File: src/rtl/mem_arbiter_pkg.sv
// Shared types and defaults for the instruction/data memory arbiter.
package mem_arbiter_pkg;

  typedef enum logic [1:0] {
    ArbIdle  = 2'd0,
    ArbBusyI = 2'd1,
    ArbBusyD = 2'd2
  } arb_state_e;

  localparam int unsigned DefMaxDStreak = 4;
  localparam int unsigned DefTimeout    = 64;

  localparam int unsigned StreakWidth = 4;
  localparam int unsigned WdWidth     = 8;

endpackage

File: src/rtl/arb_watchdog.sv
// Saturating busy-cycle counter; flags when the granted access has waited TIMEOUT-1 cycles.
module arb_watchdog
  import mem_arbiter_pkg::*;
#(
  parameter int unsigned TIMEOUT = DefTimeout
) (
  input  logic clk,
  input  logic rst,
  input  logic clr,
  input  logic inc,
  output logic expired
);

  localparam logic [WdWidth-1:0] Limit = WdWidth'(TIMEOUT - 1);

  logic [WdWidth-1:0] count_q, count_d;

  always_comb begin
    count_d = count_q;
    if (clr) begin
      count_d = '0;
    end else if (inc && (count_q != Limit)) begin
      count_d = count_q + WdWidth'(1);
    end
  end

  always_ff @(posedge clk or posedge rst) begin
    if (rst) begin
      count_q <= '0;
    end else begin
      count_q <= count_d;
    end
  end

  assign expired = (count_q == Limit);

endmodule

File: src/rtl/mem_arbiter.sv
// Arbitrates a single-port memory between instruction fetch and data access, data first,
// with a streak limit against fetch starvation and a watchdog that turns hangs into bus errors.
module mem_arbiter
  import mem_arbiter_pkg::*;
#(
  parameter int unsigned MAX_D_STREAK = DefMaxDStreak,
  parameter int unsigned TIMEOUT      = DefTimeout
) (
  input  logic        clk,
  input  logic        rst,
  input  logic        i_req,
  input  logic [31:0] i_addr,
  output logic [31:0] i_rdata,
  output logic        i_ready,
  input  logic        d_req,
  input  logic        d_we,
  input  logic [31:0] d_addr,
  input  logic [31:0] d_wdata,
  output logic [31:0] d_rdata,
  output logic        d_ready,
  output logic        bus_err,
  output logic        m_req,
  output logic        m_we,
  output logic [31:0] m_addr,
  output logic [31:0] m_wdata,
  input  logic        m_ack,
  input  logic [31:0] m_rdata
);

  localparam logic [StreakWidth-1:0] StreakMax = StreakWidth'(MAX_D_STREAK);

  arb_state_e             state_q, state_d;
  logic                   m_req_q, m_req_d;
  logic                   m_we_q, m_we_d;
  logic [31:0]            m_addr_q, m_addr_d;
  logic [31:0]            m_wdata_q, m_wdata_d;
  logic [StreakWidth-1:0] streak_q, streak_d;

  logic busy, done, timed_out, wd_expired;
  logic grant_d, grant_i;

  always_comb begin
    busy      = (state_q != ArbIdle);
    done      = busy && (m_ack || wd_expired);
    // A real ack wins over a simultaneous timeout.
    timed_out = busy && !m_ack && wd_expired;
    grant_d   = (state_q == ArbIdle) && d_req && !(i_req && (streak_q == StreakMax));
    grant_i   = (state_q == ArbIdle) && !grant_d && i_req;
  end

  always_comb begin
    state_d   = state_q;
    m_req_d   = m_req_q;
    m_we_d    = m_we_q;
    m_addr_d  = m_addr_q;
    m_wdata_d = m_wdata_q;
    streak_d  = streak_q;
    unique case (state_q)
      ArbIdle: begin
        if (grant_d) begin
          state_d   = ArbBusyD;
          m_req_d   = 1'b1;
          m_we_d    = d_we;
          m_addr_d  = d_addr;
          m_wdata_d = d_wdata;
          if (!i_req) begin
            streak_d = '0;
          end else if (streak_q != StreakMax) begin
            streak_d = streak_q + StreakWidth'(1);
          end
        end else if (grant_i) begin
          state_d   = ArbBusyI;
          m_req_d   = 1'b1;
          m_we_d    = 1'b0;
          m_addr_d  = i_addr;
          m_wdata_d = '0;
          streak_d  = '0;
        end
      end
      ArbBusyI, ArbBusyD: begin
        if (done) begin
          state_d = ArbIdle;
          m_req_d = 1'b0;
        end
      end
      default: begin
        state_d = ArbIdle;
        m_req_d = 1'b0;
      end
    endcase
  end

  always_ff @(posedge clk or posedge rst) begin
    if (rst) begin
      state_q   <= ArbIdle;
      m_req_q   <= 1'b0;
      m_we_q    <= 1'b0;
      m_addr_q  <= '0;
      m_wdata_q <= '0;
      streak_q  <= '0;
    end else begin
      state_q   <= state_d;
      m_req_q   <= m_req_d;
      m_we_q    <= m_we_d;
      m_addr_q  <= m_addr_d;
      m_wdata_q <= m_wdata_d;
      streak_q  <= streak_d;
    end
  end

  arb_watchdog #(
    .TIMEOUT(TIMEOUT)
  ) u_watchdog (
    .clk    (clk),
    .rst    (rst),
    .clr    (grant_d || grant_i),
    .inc    (busy && !m_ack),
    .expired(wd_expired)
  );

  always_comb begin
    i_ready = (state_q == ArbBusyI) && done;
    d_ready = (state_q == ArbBusyD) && done;
    bus_err = timed_out;
    i_rdata = (i_ready && m_ack) ? m_rdata : '0;
    d_rdata = (d_ready && m_ack) ? m_rdata : '0;
  end

  assign m_req   = m_req_q;
  assign m_we    = m_we_q;
  assign m_addr  = m_addr_q;
  assign m_wdata = m_wdata_q;

endmodule

File: config.mk
export PLATFORM = asap7
export DESIGN_NAME = mem_arbiter
export DESIGN_NICKNAME = d
export VERILOG_FILES = /design/src/rtl/mem_arbiter_pkg.sv /design/src/rtl/arb_watchdog.sv /design/src/rtl/mem_arbiter.sv
export SDC_FILE = /design/constraint.sdc
export NUM_CORES = 1
export LEC_CHECK = 0
export BUFFER_PORTS_ARGS = -buffer_cell BUFx2_ASAP7_75t_R
export CORE_ASPECT_RATIO = 2
export CORE_MARGIN = 1
export CORE_UTILIZATION = 50
export CORNER = BC
export DETAILED_ROUTE_END_ITERATION = 12
export PLACE_DENSITY = 0.88
export SYNTH_ARGS = -nofsm -noshare
export SYNTH_HDL_FRONTEND = slang
export SYNTH_SLANG_ARGS = --single-unit
File: constraint.sdc
# times in ps, capacitances in fF
create_clock -name clk -period 500 [get_ports clk]
set_input_delay 0 -clock clk [delete_from_list [all_inputs] [get_ports clk]]
set_output_delay 0 -clock clk [all_outputs]
set_load 2 [all_outputs]
## Word level (Yosys, flattened, before mapping)

Index checks and enable logic that the tools add are counted.

- Flip-flop bits (word level): 80
- Input port bits: 134
- Output and inout bits: 133
- Word-level logic and storage cells: 66

- $add $sub $neg: 2
- Equal/unequal tests: 9
- Mux-type cells: 22
- Reductions and logical operators: 26

Operators by type and width:

| kind | number |
|---|---|
| two-way mux 32 bit | 6 |
| two-way mux 4 bit | 4 |
| two-way mux 8 bit | 2 |
| logical AND 1 bit | 13 |
| adder 8 x 1 -> 8 bit, second input constant | 1 |
| equality test 8 x 6 -> 1 bit, second input constant | 1 |
| != test 8 x 6 -> 1 bit, second input constant | 1 |
| two-way mux 2 bit | 3 |
| nonzero test 2 bit | 3 |
| two-way mux 1 bit | 5 |
| adder 4 x 1 -> 4 bit, second input constant | 1 |
| equality test 4 x 3 -> 1 bit, second input constant | 1 |
| != test 4 x 3 -> 1 bit, second input constant | 1 |
| one-hot mux 2 bit (2 select lines) | 1 |
| AND reduction 2 bit | 2 |
| zero test 1 bit | 3 |
| != test 3 x 2 -> 1 bit, second input constant | 1 |
| != test 3 bit, second input constant | 1 |
| AND reduction 3 bit | 1 |
| equality test 2 x 1 -> 1 bit, second input constant | 1 |
| equality test 2 bit, second input constant | 1 |
| zero test 2 bit | 1 |
| logical OR 1 bit | 2 |
| != test 2 bit, second input constant | 1 |
| other kinds (2) | 2 |

## Logic depth before layout (Yosys ltp)

Gate-level depths: netlist of the first run.

- Depth in word-level cells: 10
- Depth in mapped cells: 7
- Gate-level depth less buffers: 4

## By module

From an unflattened synthesis of the first run, not the netlist that was laid out.

- Cells, all modules: 456
- Area total of the unflattened synthesis: 63.598 µm²

By module, submodules not included:

| module | times used | cells each | area an instance (µm²) | sequential area each (µm²) |
|---|---|---|---|---|
| mem_arbiter | 1 | 408 | 56.804 | 27.294 |
| arb_watchdog | 1 | 48 | 6.794 | 3.033 |

## Least setup slack after synthesis of the first run

OpenSTA, ideal clock, no wires.

- Kind: reg2reg
- From: register streak_q[0]
- To: register m_addr_q[10], in the netlist m_addr[10]
- Setup time: 14.8 ps
- Arrival time: 171.0 ps
- Data required time: 485.2 ps
- Slack: 314.3 ps
- Stages on the path, launching flop included: 6
- Path buffers: 1
- Clock period less this slack: 185.7 ps
- Path through: DFFASRHQNx1 INVx1 OR5x1 AOI211x1 BUFx2 AO222x2

- Cells in the longest elaborated chain, start to end: 9
- Elaborated cells between the ends (all ways): 10
- Those cells by class: eq/ne (1); mux (1); reduce/logical (8)

RTL lines:

| what | line | RTL |
|---|---|---|
| start, declared | mem_arbiter.sv:37 | `logic [StreakWidth-1:0] streak_q, streak_d;` |
| start signal, assigned | mem_arbiter.sv:107 | `streak_q <= streak_d;` |
| equality test 4 x 3 -> 1 bit (*) | mem_arbiter.sv:47 | `grant_d = (state_q == ArbIdle) && d_req && !(i_req && (streak_q == StreakMax));` |
| logical AND 1 bit (*) | mem_arbiter.sv:47 |  |
| zero test 1 bit (*) | mem_arbiter.sv:47 |  |
| logical AND 1 bit (*) | mem_arbiter.sv:47 |  |
| zero test 1 bit | mem_arbiter.sv:48 | `grant_i = (state_q == ArbIdle) && !grant_d && i_req;` |
| logical AND 1 bit (2 in series) | mem_arbiter.sv:48 |  |
| nonzero test 2 bit (no line) | -- |  |
| AND reduction 2 bit (no line) | -- |  |
| end signal, assigned | mem_arbiter.sv:105 | `m_addr_q <= m_addr_d;` |
| end, declared | mem_arbiter.sv:35 | `logic [31:0] m_addr_q, m_addr_d;` |

Mark *: on every way between the ends. The rest lies on a longest branch, timed or not.
A chain may end at the register's enable or synchronous reset.

## Final worst setup path of the first run

- From: register streak_q[0]
- To: register m_addr_q[23], in the netlist m_addr[23]

Same word-level chain as after synthesis.

==> results of run 1 <==
-- critical path, delay by kind of cell, from the launching register on --
kind,cells,cell delay [ps]
AOI/OAI and AO/OA,2,222
buffers and inverters,2,40
DFF,1,59
and+or+nand+nor,1,85
-- per-layer routing --
metal | part of all wire | vias to the layer above | track usage | wire length (um)
M4 | 0.16 | 268 | 0.0628 | 453
M2 | 0.22 | 3728 | 0.272 | 619
M6 | 0 | 0 | 0 | 0
M1 | - | 2480 | - | -
M5 | 0.10 | 0 | 0.0792 | 294
M3 | 0.51 | 1124 | 0.333 | 1450
M7 | 0 | - | 0 | 0
-- cells in the mapped netlist --
cell | count | share of area
BUFx6f | 5 | 0.012
OR2x4 | 1 | 0.0020
AO21x1 | 9 | 0.013
NOR2x1 | 5 | 0.0075
AND2x2 | 69 | 0.10
OA31x2 | 1 | 0.0037
NOR3x1 | 1 | 0.0027
OR2x2 | 4 | 0.0060
OA22x2 | 1 | 0.0025
INVx1 | 78 | 0.058
AOI211x1 | 1 | 0.0030
XNOR2x2 | 1 | 0.0027
OAI21x1 | 4 | 0.0080
OR3x1 | 4 | 0.0060
AND4x2 | 2 | 0.0040
AND4x1 | 1 | 0.0017
AO222x2 | 32 | 0.096
OA211x2 | 2 | 0.0040
NAND2x1 | 4 | 0.0060
DFFASRHQNx1 | 80 | 0.52
TIEHIx1 | 1 | 0.00075
BUFx2 | 26 | 0.032
AOI21x1 | 2 | 0.0040
OR4x1 | 3 | 0.0052
AND2x4 | 1 | 0.0025
OR5x1 | 1 | 0.0020
AO32x1 | 37 | 0.074
OA21x2 | 2 | 0.0035
INVx3 | 1 | 0.0012
AND3x1 | 9 | 0.013
-- final timing paths --
kind | endpoint | slack [ps] | cells past startpoint
max | m_addr[23] | 67 | 5
min in group asynchronous | m_wdata[9] | 4 | 2
max reg2reg | m_addr[23] | 67 | 5
max in group asynchronous | u_watchdog.count_q[6] | 427 | 2
min reg2reg | u_watchdog.count_q[7] | 56 | 2
min | m_wdata[20] | 0.6 | 5
-- cells by family (layout without fill, tap and decap cells) --
group | Yosys count | in the layout | share of synthesized area
AOI/OAI and AO/OA | 91 | 91 | 0.212
xor gates and xnor gates | 1 | 1 | 0.00274
buffers and inverters | 110 | 640 | 0.104
DFF | 80 | 80 | 0.518
other | 1 | 80 | 0.000748
and+or+nand+nor | 105 | 105 | 0.162
-- report_power, final --
part	internal (mW)	switching, mW	total, mW
clock	0.0640	0.0969	0.161
sequential	0.375	0.0562	0.431
combinational	0.389	0.370	0.759
-- state kept, by name, summed over array words and instances, names as in the netlist --
signal and count:
m_we 1, streak_q 4, u_watchdog.count_q 8, m_addr 32, m_wdata 32, state_q 2, m_req 1
-- through the flow --
step	area (um2)	worst slack, ps	instances
detailed placement	82.1	120	815
floorplan	62.0	314	467
finish	104	66.8	1109
CTS	96.2	106	998
global route	104	64.1	1109
global placement	82.1	134	815
-- cell type report --
cell class / instances / area share
Clock buffer: 10 / 0.0110
Clock inverter: 5 / 0.00643
Timing Repair Buffer: 546 / 0.382
Tap cell: 112 / 0.0313
Multi-Input combinational cell: 197 / 0.211
Tie cell: 80 / 0.0336
Inverter: 79 / 0.0336
Sequential cell: 80 / 0.291
==> results.json, run 1 <==
{
  "slew_headroom": 0.100,
  "final_common_cell": "BUFx2",
  "fmax_mhz": 2310,
  "die_height_um": 17.3,
  "grt_pass1_vias": 6299,
  "seqCellArea_um2": 30.3,
  "cts_max_level": 3,
  "run_status": "finished, final reports clean",
  "cp-end-kind": "flop",
  "hold_viol_final": 0,
  "hold_ws_ps": 0.584,
  "num_antenna_cells": 0,
  "cp_max_fo": 38,
  "syn_avg_cell_area_um2": 0.151,
  "cts_hold_buffers": 168,
  "grt_first_pass_wirelength_um": 3190,
  "setup_viol": 0,
  "via_per_inst": 6.85,
  "ant_nets": 0,
  "cts_tree": "done",
  "nNetsFinal": 1127,
  "p_total_mw": 1.35,
  "worstSetupPathType": "flop to flop",
  "rsz0062_at_grt": "false",
  "fin_tns_setup_ps": 0,
  "track_usage": 0.153,
  "wire_per_inst_um": 2.54,
  "critPathLaunchType": "flop",
  "fin_crit_ps": 433,
  "finalCritPeriodShare": 0.866,
  "start_util": 0.508,
  "clock_sinks": 80,
  "netlist_instances": 388,
  "ys_seq_elements": 80,
  "via_count": 7600,
  "numCtsBuffers": 9,
  "required_ps": 546,
  "startpoint": "streak_q[0]",
  "drt-initial-drc-count": 196,
  "clockBufferDepth": 2,
  "clk_latency_ps": 49,
  "mostFrequentLayoutCells": "545 x BUFx2, 80 x DFFASRHQNx1, 80 x TIEHIx1",
  "netlist_area_um2": 58.5,
  "cp.arrival_ps": 480,
  "portBuffers": 266,
  "drive_gt1_frac": 0.681,
  "r2r-start": "streak_q[0]",
  "synth_seq_area_share": 0.518,
  "ir_drop_v": 0.00356,
  "multi_input_area_um2": 22.0,
  "post-route-util": 0.906,
  "drc": 0,
  "rows": 56,
  "hold_path.class": "input pin to flop",
  "die-area_um2": 167,
  "cts_setup_buffers": 0,
  "nFillCells": 358,
  "synth_cell_types": 30,
  "dr.pass1.iters": 4,
  "max_stage_delay_ps": 149,
  "overflow": 0,
  "io_pins": 267,
  "worst_pin_slew_ps": 288,
  "worst_clock_skew_ps": 3.78,
  "power.density_nw_per_um2": 13000,
  "crit_path_top_delay_cell": "AOI211x1",
  "p_leak_nw": 51.0,
  "hp-start": "d_wdata[20]",
  "cts_resized": 0,
  "core-area_um2": 115,
  "synthToLayoutAreaGrowth_pct": 78.2,
  "grt_max_degree": 81,
  "maxCapViolCount": 0,
  "dp.final_hpwl_um": 1390,
  "drv_slew": 0,
  "ys_warn_count": 1,
  "totalWireLength_um": 2820,
  "cts-root-buf": "BUFx4",
  "path_clk_slew_ps": 21,
  "chipWidth_um": 9.65,
  "cp_cell_sequence": "INVx1, OR5x1, AOI211x1, AO222x2, BUFx2",
  "place.gp.congestion": 0.594
}
Power figures use the tool's default switching activity.
==> run 2: changes to the inputs <==
==> constraint.sdc (replaced) <==
# times in ps, capacitances in fF
create_clock -name clk -period 550 [get_ports clk]
set_input_delay 0 -clock clk [delete_from_list [all_inputs] [get_ports clk]]
set_output_delay 0 -clock clk [all_outputs]
set_load 2 [all_outputs]
==> results.json, run 2 (synthesis gave the netlist of run 1 again) <==
{
  "dr.pass1.iters": 4,
  "maxCapViolCount": 0,
  "grt_pass1_vias": 6246,
  "io_pins": 267,
  "grt_max_degree": 81,
  "nNetsFinal": 1129,
  "start_util": 0.508,
  "fin_tns_setup_ps": 0,
  "cp_max_fo": 38,
  "rows": 56,
  "fin_ws_ps": 127,
  "drt-initial-drc-count": 238,
  "p_leak_nw": 51.3,
  "required_ps": 596,
  "clockBufferDepth": 2,
  "cp.arrival_ps": 469,
  "via_count": 7598,
  "wire_per_inst_um": 2.55,
  "drive_gt1_frac": 0.682,
  "fmax_mhz": 2360,
  "cts_tree": "done",
  "critPathLaunchType": "flop",
  "dp.final_hpwl_um": 1390,
  "totalWireLength_um": 2840,
  "track_usage": 0.151,
  "setup_viol": 0,
  "overflow": 0,
  "finalCritPeriodShare": 0.769,
  "drv_slew": 0,
  "power.density_nw_per_um2": 11900,
  "place.gp.congestion": 0.594,
  "numCtsBuffers": 9,
  "worstSetupPathType": "flop to flop",
  "via_per_inst": 6.84,
  "worst_pin_slew_ps": 285,
  "final_common_cell": "BUFx2",
  "core-area_um2": 115,
  "ant_nets": 0,
  "cts_max_level": 3,
  "run_status": "finished, final reports clean",
  "num_antenna_cells": 0,
  "ir_drop_v": 0.00342,
  "worst_clock_skew_ps": 2.95,
  "slew_headroom": 0.110,
  "chipWidth_um": 9.65,
  "rsz0062_at_grt": "false",
  "die-area_um2": 167,
  "mostFrequentLayoutCells": "547 x BUFx2, 80 x DFFASRHQNx1, 80 x TIEHIx1",
  "path_clk_slew_ps": 20,
  "hold_path.class": "input pin to flop",
  "pre_cts_ws_ps": 174,
  "clk_latency_ps": 48,
  "hold_viol_final": 0,
  "synthToLayoutAreaGrowth_pct": 78.7,
  "portBuffers": 266,
  "die_height_um": 17.3,
  "grt_first_pass_wirelength_um": 3150,
  "cts-root-buf": "BUFx4",
  "drc": 0,
  "post-route-util": 0.908,
  "fin_crit_ps": 423,
  "cp-end-kind": "flop",
  "clock_sinks": 80
}
-- run 2: changes by cell type in the layout (fill, tap and decap cells not counted), sizes merged --
cell  before  now
INV       83   82
BUF      556  559
-- run 2: layout make-up --
type	instances	area [um2]
inverter	79	3.50
timing repair buffer	548	40.0
multi-input combinational	197	22.0
tie	80	3.50
tap	112	3.27
clock buffer	11	1.39
clock inverter	4	0.612
sequential	80	30.3
fill	331	10.5
-- run 2: report_power, final --
part	internal (mW)	switching [mW]	leakage [nW]
sequential	0.341	0.0519	8.91
clock	0.0695	0.0890	1.46
combinational	0.354	0.337	40.9
total	0.764	0.478	51.3
-- run 2: worst paths after layout --
path,from,end,slack [ps],cells past startpoint
worst max-delay path,streak_q[1],m_addr[19],127,5
worst min-delay path,d_we,m_we,0.9,5
worst max register to register,streak_q[1],m_addr[19],127,5
worst min register to register,u_watchdog.count_q[7],u_watchdog.count_q[7],57,2
max in group asynchronous,rst,m_addr[3],488,2
min in group asynchronous,rst,m_wdata[9],7,2
-- run 2: worst max-delay path, cell delays in order (launching register included) --
cell	delay [ps]
DFFASRHQNx1	58
INVx1	19
OR5x1	82
AOI211x1	151
AO222x2	73
BUFx2	17
-- run 2: routing by layer --
layer | track usage | up-vias | wire length, um
M2 | 0.270 | 3718 | 602
M6 | 0 | 0 | 0
M1 | - | 2484 | -
M5 | 0.0657 | 0 | 285
M7 | 0 | - | 0
M3 | 0.338 | 1141 | 1490
M4 | 0.0628 | 255 | 459
-- run 2: repair_timing --
| item | 4_1_cts | 5_1_grt |
|---|---|---|
| hold endpoints to repair | 74 | 55 |
| hold buffers | 168 | 113 |
| setup buffers | 0 | 0 |
| gates resized for setup | 0 | 0 |
-- run 2: metrics by stage --
| step | area (um2) | hold WS [ps] | power, mW | std cells |
|---|---|---|---|---|
| 3_3_place_gp | 82.1 | 16.1 | 0.890 | 815 |
| 5_1_grt | 105 | -0.446 | 1.26 | 1111 |
| 4_1_cts | 96.3 | -33.4 | 1.15 | 998 |
| 3_5_place_dp | 82.1 | 16.4 | 0.902 | 815 |
| 6_report | 105 | 0.892 | 1.24 | 1111 |
| 2_1_floorplan | 62.0 | 4.55 | 0.734 | 467 |
